[src/rtl/eth_mac_filter_multi.sv]
// Receive-path destination MAC filter: programmable unicast slots plus broadcast,
// multicast and promiscuous modes, with early rejection and saturating frame counters.
module eth_mac_filter_multi #(
  parameter int NUM_SLOTS = 4,
  parameter int SLOT_W    = 2,
  parameter int CNT_W     = 16
) (
  input  logic                 clk,
  input  logic                 n_rst,
  input  logic                 n_ss,
  input  logic                 byte_we,
  input  logic [7:0]           byte_d,
  input  logic                 cfg_we,
  input  logic [SLOT_W-1:0]    cfg_slot,
  input  logic [2:0]           cfg_idx,
  input  logic [7:0]           cfg_d,
  input  logic [NUM_SLOTS-1:0] slot_en,
  input  logic                 accept_bcast,
  input  logic                 accept_mcast,
  input  logic                 promisc,
  output logic                 n_inhibit,
  output logic                 verdict_vld,
  output logic                 accepted,
  output logic [SLOT_W-1:0]    match_slot,
  output logic [CNT_W-1:0]     cnt_accept,
  output logic [CNT_W-1:0]     cnt_drop
);

  localparam logic [1:0] ST_IDLE = 2'd0;
  localparam logic [1:0] ST_ADDR = 2'd1;
  localparam logic [1:0] ST_PASS = 2'd2;
  localparam logic [1:0] ST_DROP = 2'd3;

  logic [7:0]           r_tbl [NUM_SLOTS][6];
  logic [1:0]           r_state;
  logic [2:0]           r_cnt;
  logic [NUM_SLOTS-1:0] r_cand_slot;
  logic                 r_cand_bcast;
  logic                 r_cand_mcast;
  logic                 r_armed;
  logic                 r_n_inhibit;
  logic                 r_verdict_vld;
  logic                 r_accepted;
  logic [SLOT_W-1:0]    r_match_slot;
  logic [CNT_W-1:0]     r_cnt_accept;
  logic [CNT_W-1:0]     r_cnt_drop;

  logic [NUM_SLOTS-1:0] w_slot_hit;
  logic                 w_bcast_hit;
  logic                 w_mcast_hit;
  logic                 w_any;
  logic                 w_last;
  logic [SLOT_W-1:0]    w_lowest;

  // Slot table and per-slot comparators; a write in the compare cycle lands after the compare.
  genvar gi;
  generate
    for (gi = 0; gi < NUM_SLOTS; gi++) begin : g_slot
      always_ff @(posedge clk or negedge n_rst) begin
        if (!n_rst) begin
          for (int b = 0; b < 6; b++) r_tbl[gi][b] <= '0;
        end else if (cfg_we && (cfg_slot == SLOT_W'(gi)) && (cfg_idx < 3'd6)) begin
          r_tbl[gi][cfg_idx] <= cfg_d;
        end
      end

      assign w_slot_hit[gi] = r_cand_slot[gi] & slot_en[gi] & (byte_d == r_tbl[gi][r_cnt]);
    end
  endgenerate

  assign w_bcast_hit = r_cand_bcast & accept_bcast & (byte_d == 8'hff);
  // Multicast is decided by the group bit of byte 0 and simply held afterwards.
  assign w_mcast_hit = (r_cnt == 3'd0) ? (accept_mcast & byte_d[0]) : r_cand_mcast;
  assign w_any       = (|w_slot_hit) | w_bcast_hit | w_mcast_hit;
  assign w_last      = (r_cnt == 3'd5);

  always_comb begin
    w_lowest = '0;
    for (int i = NUM_SLOTS - 1; i >= 0; i--) begin
      if (w_slot_hit[i]) w_lowest = SLOT_W'(i);
    end
  end

  always_ff @(posedge clk or negedge n_rst) begin
    if (!n_rst) begin
      r_state       <= ST_IDLE;
      r_cnt         <= '0;
      r_cand_slot   <= '0;
      r_cand_bcast  <= 1'b0;
      r_cand_mcast  <= 1'b0;
      r_armed       <= 1'b0;
      r_n_inhibit   <= 1'b1;
      r_verdict_vld <= 1'b0;
      r_accepted    <= 1'b0;
      r_match_slot  <= '0;
      r_cnt_accept  <= '0;
      r_cnt_drop    <= '0;
    end else if (n_ss) begin
      r_state       <= ST_IDLE;
      r_armed       <= 1'b1;
      r_n_inhibit   <= 1'b1;
      r_verdict_vld <= 1'b0;
      r_accepted    <= 1'b0;
      r_match_slot  <= '0;
      // Runts that end inside the address count as drops.
      if (r_state == ST_PASS) begin
        if (r_cnt_accept != {CNT_W{1'b1}}) r_cnt_accept <= r_cnt_accept + CNT_W'(1);
      end else if ((r_state == ST_ADDR) || (r_state == ST_DROP)) begin
        if (r_cnt_drop != {CNT_W{1'b1}}) r_cnt_drop <= r_cnt_drop + CNT_W'(1);
      end
    end else begin
      case (r_state)
        ST_IDLE: begin
          // A frame only starts after n_ss has been seen high since reset.
          if (r_armed) begin
            r_state      <= ST_ADDR;
            r_armed      <= 1'b0;
            r_cnt        <= '0;
            r_cand_slot  <= '1;
            r_cand_bcast <= 1'b1;
            r_cand_mcast <= 1'b1;
          end
        end
        ST_ADDR: begin
          if (byte_we) begin
            r_cnt        <= r_cnt + 3'd1;
            r_cand_slot  <= w_slot_hit;
            r_cand_bcast <= w_bcast_hit;
            r_cand_mcast <= w_mcast_hit;
            if (!w_any && !promisc) begin
              r_state       <= ST_DROP;
              r_n_inhibit   <= 1'b0;
              r_verdict_vld <= 1'b1;
              r_accepted    <= 1'b0;
              r_match_slot  <= '0;
            end else if (w_last) begin
              r_state       <= ST_PASS;
              r_verdict_vld <= 1'b1;
              r_accepted    <= 1'b1;
              r_match_slot  <= w_lowest;
            end
          end
        end
        default: ;
      endcase
    end
  end

  assign n_inhibit   = r_n_inhibit;
  assign verdict_vld = r_verdict_vld;
  assign accepted    = r_accepted;
  assign match_slot  = r_match_slot;
  assign cnt_accept  = r_cnt_accept;
  assign cnt_drop    = r_cnt_drop;

endmodule

[config.mk]
export PLATFORM = asap7
export DESIGN_NAME = eth_mac_filter_multi
export DESIGN_NICKNAME = d
export VERILOG_FILES = /design/src/rtl/eth_mac_filter_multi.sv
export SDC_FILE = /design/constraint.sdc
export NUM_CORES = 1
export LEC_CHECK = 0
export ABC_AREA = 1
export BUFFER_PORTS_ARGS = -buffer_cell BUFx2_ASAP7_75t_R
export CAP_MARGIN = 30
export CORE_MARGIN = 2
export CORE_UTILIZATION = 30
export CORNER = WC
export CTS_BUF_LIST = BUFx4_ASAP7_75t_R BUFx8_ASAP7_75t_R
export DETAILED_ROUTE_END_ITERATION = 10
export GPL_ROUTABILITY_DRIVEN = 0
export HOLD_SLACK_MARGIN = 6.0
export SYNTH_ARGS = -nofsm -noshare
export SYNTH_HDL_FRONTEND = slang
export SYNTH_SLANG_ARGS = --single-unit
[constraint.sdc]
# times in ps, capacitances in fF
create_clock -name clk -period 820 [get_ports clk]
set_input_delay 82 -clock clk [delete_from_list [all_inputs] [get_ports clk]]
set_output_delay 82 -clock clk [all_outputs]
set_load 10 [all_outputs]
# After elaboration in Yosys (flattened, before gate mapping)
# Cells that the tools add are included.
[word_totals] output_inout_bits=37 register_bits=241
[classes] add_sub_neg=3 bitwise_logic=17 magnitude_cmp=4 n_reduce_logical=30 mux=60 eq_ne=19
[op_table] operator="48-bit bitwise mux" count=4
[op_table] operator="8-bit binary-select mux with 3-bit select" count=4
[op_table] operator="8-bit two-way mux" count=9
[op_table] operator="16-bit by 1-bit adder with 16-bit output, second input constant" count=2
[op_table] operator="8-bit equality test" count=4
[op_table] operator="16-bit inequality test, second input constant" count=2
[op_table] operator="2-bit two-way mux" count=14
[op_table] operator="8-bit demux with 3-bit select" count=1
[op_table] operator="1-bit two-way mux" count=19
[op_table] operator="4-bit AND reduction" count=3
[op_table] operator="1-bit bitwise AND" count=11
[op_table] operator="1-bit logical AND" count=10
[op_table] operator="2-bit nonzero test" count=5
[op_table] operator="3-bit AND reduction" count=3
[op_table] operator="2-bit equality test, second input constant" count=4
[op_table] operator="8-bit equality test, second input constant" count=1
[op_table] operator="4-bit >= comparator, second input constant" count=2
[op_table] operator="4-bit two-way mux" count=2
[op_table] operator="3-bit NOT with 4-bit output" count=2
[op_table] operator="4-bit one-hot mux with 2 select lines" count=1
[op_table] operator="3-bit two-way mux" count=2
[op_table] operator="3-bit inequality test, second input constant" count=2
[op_table] operator="3-bit one-hot mux with 2 select lines" count=1
[op_table] operator="3-bit nonzero test" count=2
[op_table] operator="16 further kinds" count=23

# Depth between registers and ports, before layout
[depth] depth_word=15 ltp_mapped=17 mapped_depth_nobuf=16

# Least setup slack after synthesis
# OpenSTA, ideal clock, no wires.
[synth_timing] path_kind="register to register" startpoint="register r_cnt[0]" endpoint="register r_verdict_vld, in the netlist verdict_vld" setup_time_ps=38.6 path_stages_with_launch=15 t_required_ps=781.4 path_slack_ps=195.0 arrival_time_ps=586.4 cell_sequence="DFFASRHQNx1 -> NAND2x2 -> BUFx3 -> OAI22x1 -> OAI21x1 -> NAND2x1 -> OAI21x1 -> INVx1 -> NAND2x1 -> NOR2x1 -> NAND3x1 -> NAND2x1 -> OAI21x1 -> NAND3x1 -> NAND2x1"
[synth_via] elab_chain_len=15
[synth_rtl] element="start, declared" line_no="36" rtl="logic [2:0] r_cnt;"
[synth_rtl] element="start signal, assigned" line_no="126" rtl="r_cnt <= r_cnt + 3'd1;"
[synth_rtl] element="3-bit NOT with 4-bit output (not written as such)" line_no="67" rtl="assign w_slot_hit[gi] = r_cand_slot[gi] & slot_en[gi] & (byte_d == r_tbl[gi][r_cnt]);"
[synth_rtl] element="8-bit binary-select mux with 3-bit select" line_no="67"
[synth_rtl] element="8-bit two-way mux (not written as such) (2 in a row)" line_no="67"
[synth_rtl] element="8-bit equality test" line_no="67"
[synth_rtl] element="1-bit bitwise AND" line_no="67"
[synth_rtl] element="4-bit OR reduction" line_no="74" rtl="assign w_any = (|w_slot_hit) | w_bcast_hit | w_mcast_hit;"
[synth_rtl] element="1-bit bitwise OR (2 in a row)" line_no="74"
[synth_rtl] element="1-bit logical NOT" line_no="130" rtl="if (!w_any && !promisc) begin"
[synth_rtl] element="1-bit logical AND" line_no="130"
[synth_rtl] element="1-bit two-way mux" line_no="130"
[synth_rtl] element="1-bit two-way mux" line_no="125" rtl="if (byte_we) begin"
[synth_rtl] element="1-bit two-way mux" line_no="112" rtl="case (r_state)"
[synth_rtl] element="1-bit two-way mux" line_no="98" rtl="end else if (n_ss) begin"
[synth_rtl] element="end signal, assigned" line_no="102" rtl="r_verdict_vld <= 1'b0;"
[synth_rtl] element="end signal, assigned" line_no="133" rtl="r_verdict_vld <= 1'b1;"
[synth_rtl] element="end signal, assigned" line_no="138" rtl="r_verdict_vld <= 1'b1;"
[synth_rtl] element="end, declared" line_no="42" rtl="logic r_verdict_vld;"
# Several ways; a longest one is shown, not always the timed one. The select of a mux whose other input is x is not followed.
# A chain may end at the register's enable or synchronous reset.

# Worst setup path in the final report
[layout_timing] startpoint="register r_cnt[1]" endpoint="register r_verdict_vld, in the netlist verdict_vld"
# The elaborated chain is that of the path after synthesis.

==> results by group <==
Worst setup path
  • CP peak stage delay: 156 ps
  • Startpoint types: flop
  • Required time worst endpoint: 908 ps
  • Register-to-register setup slack: 55 ps
  • Critical path type: reg2reg
  • Crit path capture type: flop
  • Cell repeated most along the worst path: NAND2x1
  • Worst flop-to-flop path endpoint: verdict_vld
  • Reg2Reg Depth: 14
  • Critical Path AT: 852 ps
  • Crit path max fanout: 29
  • FF-to-FF Start: r_cnt[1]
  • Critical path cell sequence: BUFx5, AOI21x1, OAI21x1, INVx1, OAI21x1, NAND2x1, XOR2x2, NAND2x1, NOR2x1, NAND3x1, NAND2x1, OAI21x1, NAND3x1, NAND2x1
  • Slowest-stage cell, CP: DFFASRHQNx1

Routing
  • Residual DRC: 0
  • Pre-antenna DRT Iters: 4
  • M2 WL: 2060 µm
  • Vias post-DR: 14,937
  • Initial drt markers: 212
  • M4 WL post-DR: 420 µm
  • Drt total wl: 5240 µm
  • WL per Instance: 2.43 µm
  • Detail Route M3 WL: 2570 µm
  • DRT antenna net count: 0
  • Vias/cell: 6.92

Clock network
  • Root Buffer: BUFx8
  • Max Root-Sink Buffers: 3
  • Post_cts resized: 0
  • Sink Count: 241
  • Setup bufs post-CTS: 0
  • H-Tree Depth: 1
  • CTS tree: built
  • Clock slew at reported path FFs: 23 ps
  • Clk Latency, worst-skew pair: 124 ps
  • CTS buffer count: 31

Floorplan
  • I/O Pins: 70
  • Initial core utilization: 30.3%
  • # rows: 99
  • Die Y: 30.9 µm
  • Die Area: 955 µm²
  • Core outline area: 717 µm²
  • Die Wd: 30.9 µm

Timing
  • Worst Skew: 7.64 ps
  • Setup TNS: 0 ps
  • Worst hold slack: 19.3 ps
  • RSZ-0062 raised after global routing: false
  • Final setup fails: 0
  • Minimum clock period: 765 ps
  • Final Cycle Share: 93.2%
  • Endpoints failing hold: 0
  • Slew @ Worst Pin: 248 ps
  • F_max: 1.31 GHz
  • Worst slew margin: 22.6%
  • Max-slew violation count: 0

Synthesis
  • Mapped Avg Cell Area: 0.135 µm²
  • Sequential area share after synthesis: 42.1%
  • Post-Syn Instances: 1,609
  • Yosys warnings: 1
  • Mapped Area: 217 µm²
  • Post-synthesis cell type count: 39
  • Yosys reg bits: 241

Cells and area
  • Synth-to-layout area growth: 11.6%
  • Most frequent cells in the layout: 299 x NOR2x1, 241 x DFFASRHQNx1, 241 x TIEHIx1, 221 x INVx1, 206 x AO21x1
  • Share of cells above drive strength 1: 12.9%
  • Core Util, Final: 33.8%
  • Commonest non-fill, non-tap cell in the layout: NOR2x1
  • NumNets Final: 1,923
  • ANT cells: 0

GRT
  • GR Util M3: 13.1%
  • Total grt overflow: 0
  • Total Routing Usage GR: 6.44%
  • Global route hottest layer: M2
  • M4 GRT Util: 1.29%
  • M2 Use GR: 15.4%
  • Pin count of the biggest net entering global routing: 76
  • First-pass GRT wire length: 7870 µm
  • Vias in the first global route: 13,183

Power and ir drop
  • Switching share of power: 41.2%
  • Maximum vdd drop: 2410 µV
  • Gate power share: 47.2%
  • Sequential cell fraction of total power: 32.6%
  • Net Switching: 506 µW
  • Clock network fraction of total power: 20.2%
  • Total Power: 1.23 mW
  • Pint: 719 µW
  • LEAKAGE: 2080 nW
  • Power Density: 5070 mW/mm²

Place
  • Number of port buffers: 69
  • DP HPWL: 3630 µm

Status
  • Status: finished clean

Job
  • Max-cap viol count: 0

Min path
  • Min-Delay Path Class: in2async
-- sequential cells by signal, indices dropped and copies added, names as in the netlist --
register / cells
r_cand_mcast: 1
r_cand_bcast: 1
verdict_vld: 1
cnt_drop: 16
r_armed: 1
accepted: 1
n_inhibit: 1
r_cnt: 3
match_slot: 2
r_tbl: 192
r_state: 2
r_cand_slot: 4
cnt_accept: 16
-- routing by layer --
layer  share of wire (%)  vias up
M1                     -     5453
M2                    39     8632
M3                    49      736
M4                   8.0      116
M5                   3.6        0
M6                     0        0
M7                     0        -
-- worst max path at each step --
| stage | to | depth (start not counted) | start | slack, ps |
|---|---|---|---|---|
| floorplan | verdict_vld | 14 | r_cnt[0] | 195 |
| global placement | verdict_vld | 15 | r_cnt[0] | 72 |
| detailed placement | verdict_vld | 15 | r_cnt[0] | 64 |
| CTS | verdict_vld | 15 | r_cnt[0] | 59 |
| global route | verdict_vld | 15 | r_cnt[0] | 30 |
| finish | verdict_vld | 14 | r_cnt[1] | 55 |
-- cells by family (layout without fill, tap and decap cells) --
kind of cell,after synthesis,in the layout,share of synthesized area (%)
buf+inv,311,374,8.39
flops,241,241,42.1
xor+xnor,29,29,2.14
other cells,1,241,0.0201
compound gates,450,450,22.1
simple gates,577,577,25.3
-- synthesized netlist by cell type --
master | n | area, µm²
DFFASRHQNx1 | 241 | 91.4
AO22x1 | 1 | 0.131
OA21x2 | 9 | 0.919
AND4x1 | 7 | 0.714
OR3x1 | 8 | 0.700
AND5x1 | 1 | 0.117
OAI22x1 | 17 | 2.48
BUFx6f | 13 | 1.90
AOI211x1 | 6 | 1.05
NOR2x1 | 299 | 26.2
NAND2x2 | 4 | 0.583
AND2x2 | 32 | 2.80
BUFx3 | 10 | 0.875
INVx3 | 1 | 0.0729
AOI21x1 | 98 | 11.4
INVx1 | 221 | 9.67
AND2x4 | 1 | 0.146
NAND2x1 | 142 | 12.4
OA211x2 | 2 | 0.233
BUFx5 | 2 | 0.233
AOI22x1 | 27 | 3.94
XOR2x2 | 29 | 4.65
BUFx4f | 5 | 0.583
AO21x1 | 206 | 18.0
BUFx12f | 3 | 0.787
TIEHIx1 | 1 | 0.0437
OR4x1 | 1 | 0.102
AND3x1 | 18 | 1.57
BUFx2 | 52 | 3.79
OR2x2 | 12 | 1.05
NAND3x1 | 27 | 4.33
NAND3x2 | 2 | 0.583
INVx5 | 1 | 0.102
INVx2 | 2 | 0.117
AO32x1 | 1 | 0.117
BUFx4 | 1 | 0.102
OAI21x1 | 83 | 9.68
NOR2x2 | 3 | 0.437
NOR3x1 | 20 | 3.21
-- repair_timing --
| action | CTS | global route |
|---|---|---|
| hold buffers | 4 | 0 |
| endpoints found under the setup margin | 0 | 0 |
| endpoints found under the hold margin | 65 | 0 |
-- power groups by stage --
stage | Sequential [mW] | Clock (mW) | Combinational (mW)
final | 0.401 | 0.247 | 0.580
after global placement | 0.405 | 0 | 0.575
after detailed placement | 0.405 | 0 | 0.579
after CTS | 0.400 | 0.250 | 0.581
after floorplan | 0.396 | 0 | 0.521
after global routing | 0.405 | 0.262 | 0.610
-- through the flow --
step	cells	cell area, µm²	setup WS [ps]
CTS	2160	242	59.0
detailed placement	2101	234	64.2
finish	2160	242	55.4
global placement	2101	234	71.8
global route	2160	242	29.8
floorplan	1849	228	195
-- final cells by class --
| cell class | instances | area, µm² |
|---|---|---|
| fillers | 3375 | 475 |
| multi-input cells | 1056 | 108 |
| flip-flops and latches | 241 | 91.4 |
| tie cells | 241 | 10.5 |
| inverters | 225 | 9.97 |
| clock buffers | 48 | 7.96 |
| well taps | 248 | 7.23 |
| repair buffers | 94 | 7.22 |
| clock inverters | 7 | 0.467 |
-- critical path, delay by kind of cell (launching register included) --
family                 cells  cell delay [ps]
AO/OA/AOI/OAI              4              151
AND/OR/NAND/NOR            7              218
XOR/XNOR                   1               47
buffers and inverters      2              123
flip-flops                 1              156
No activity file was read; power rests on OpenSTA's default activity.
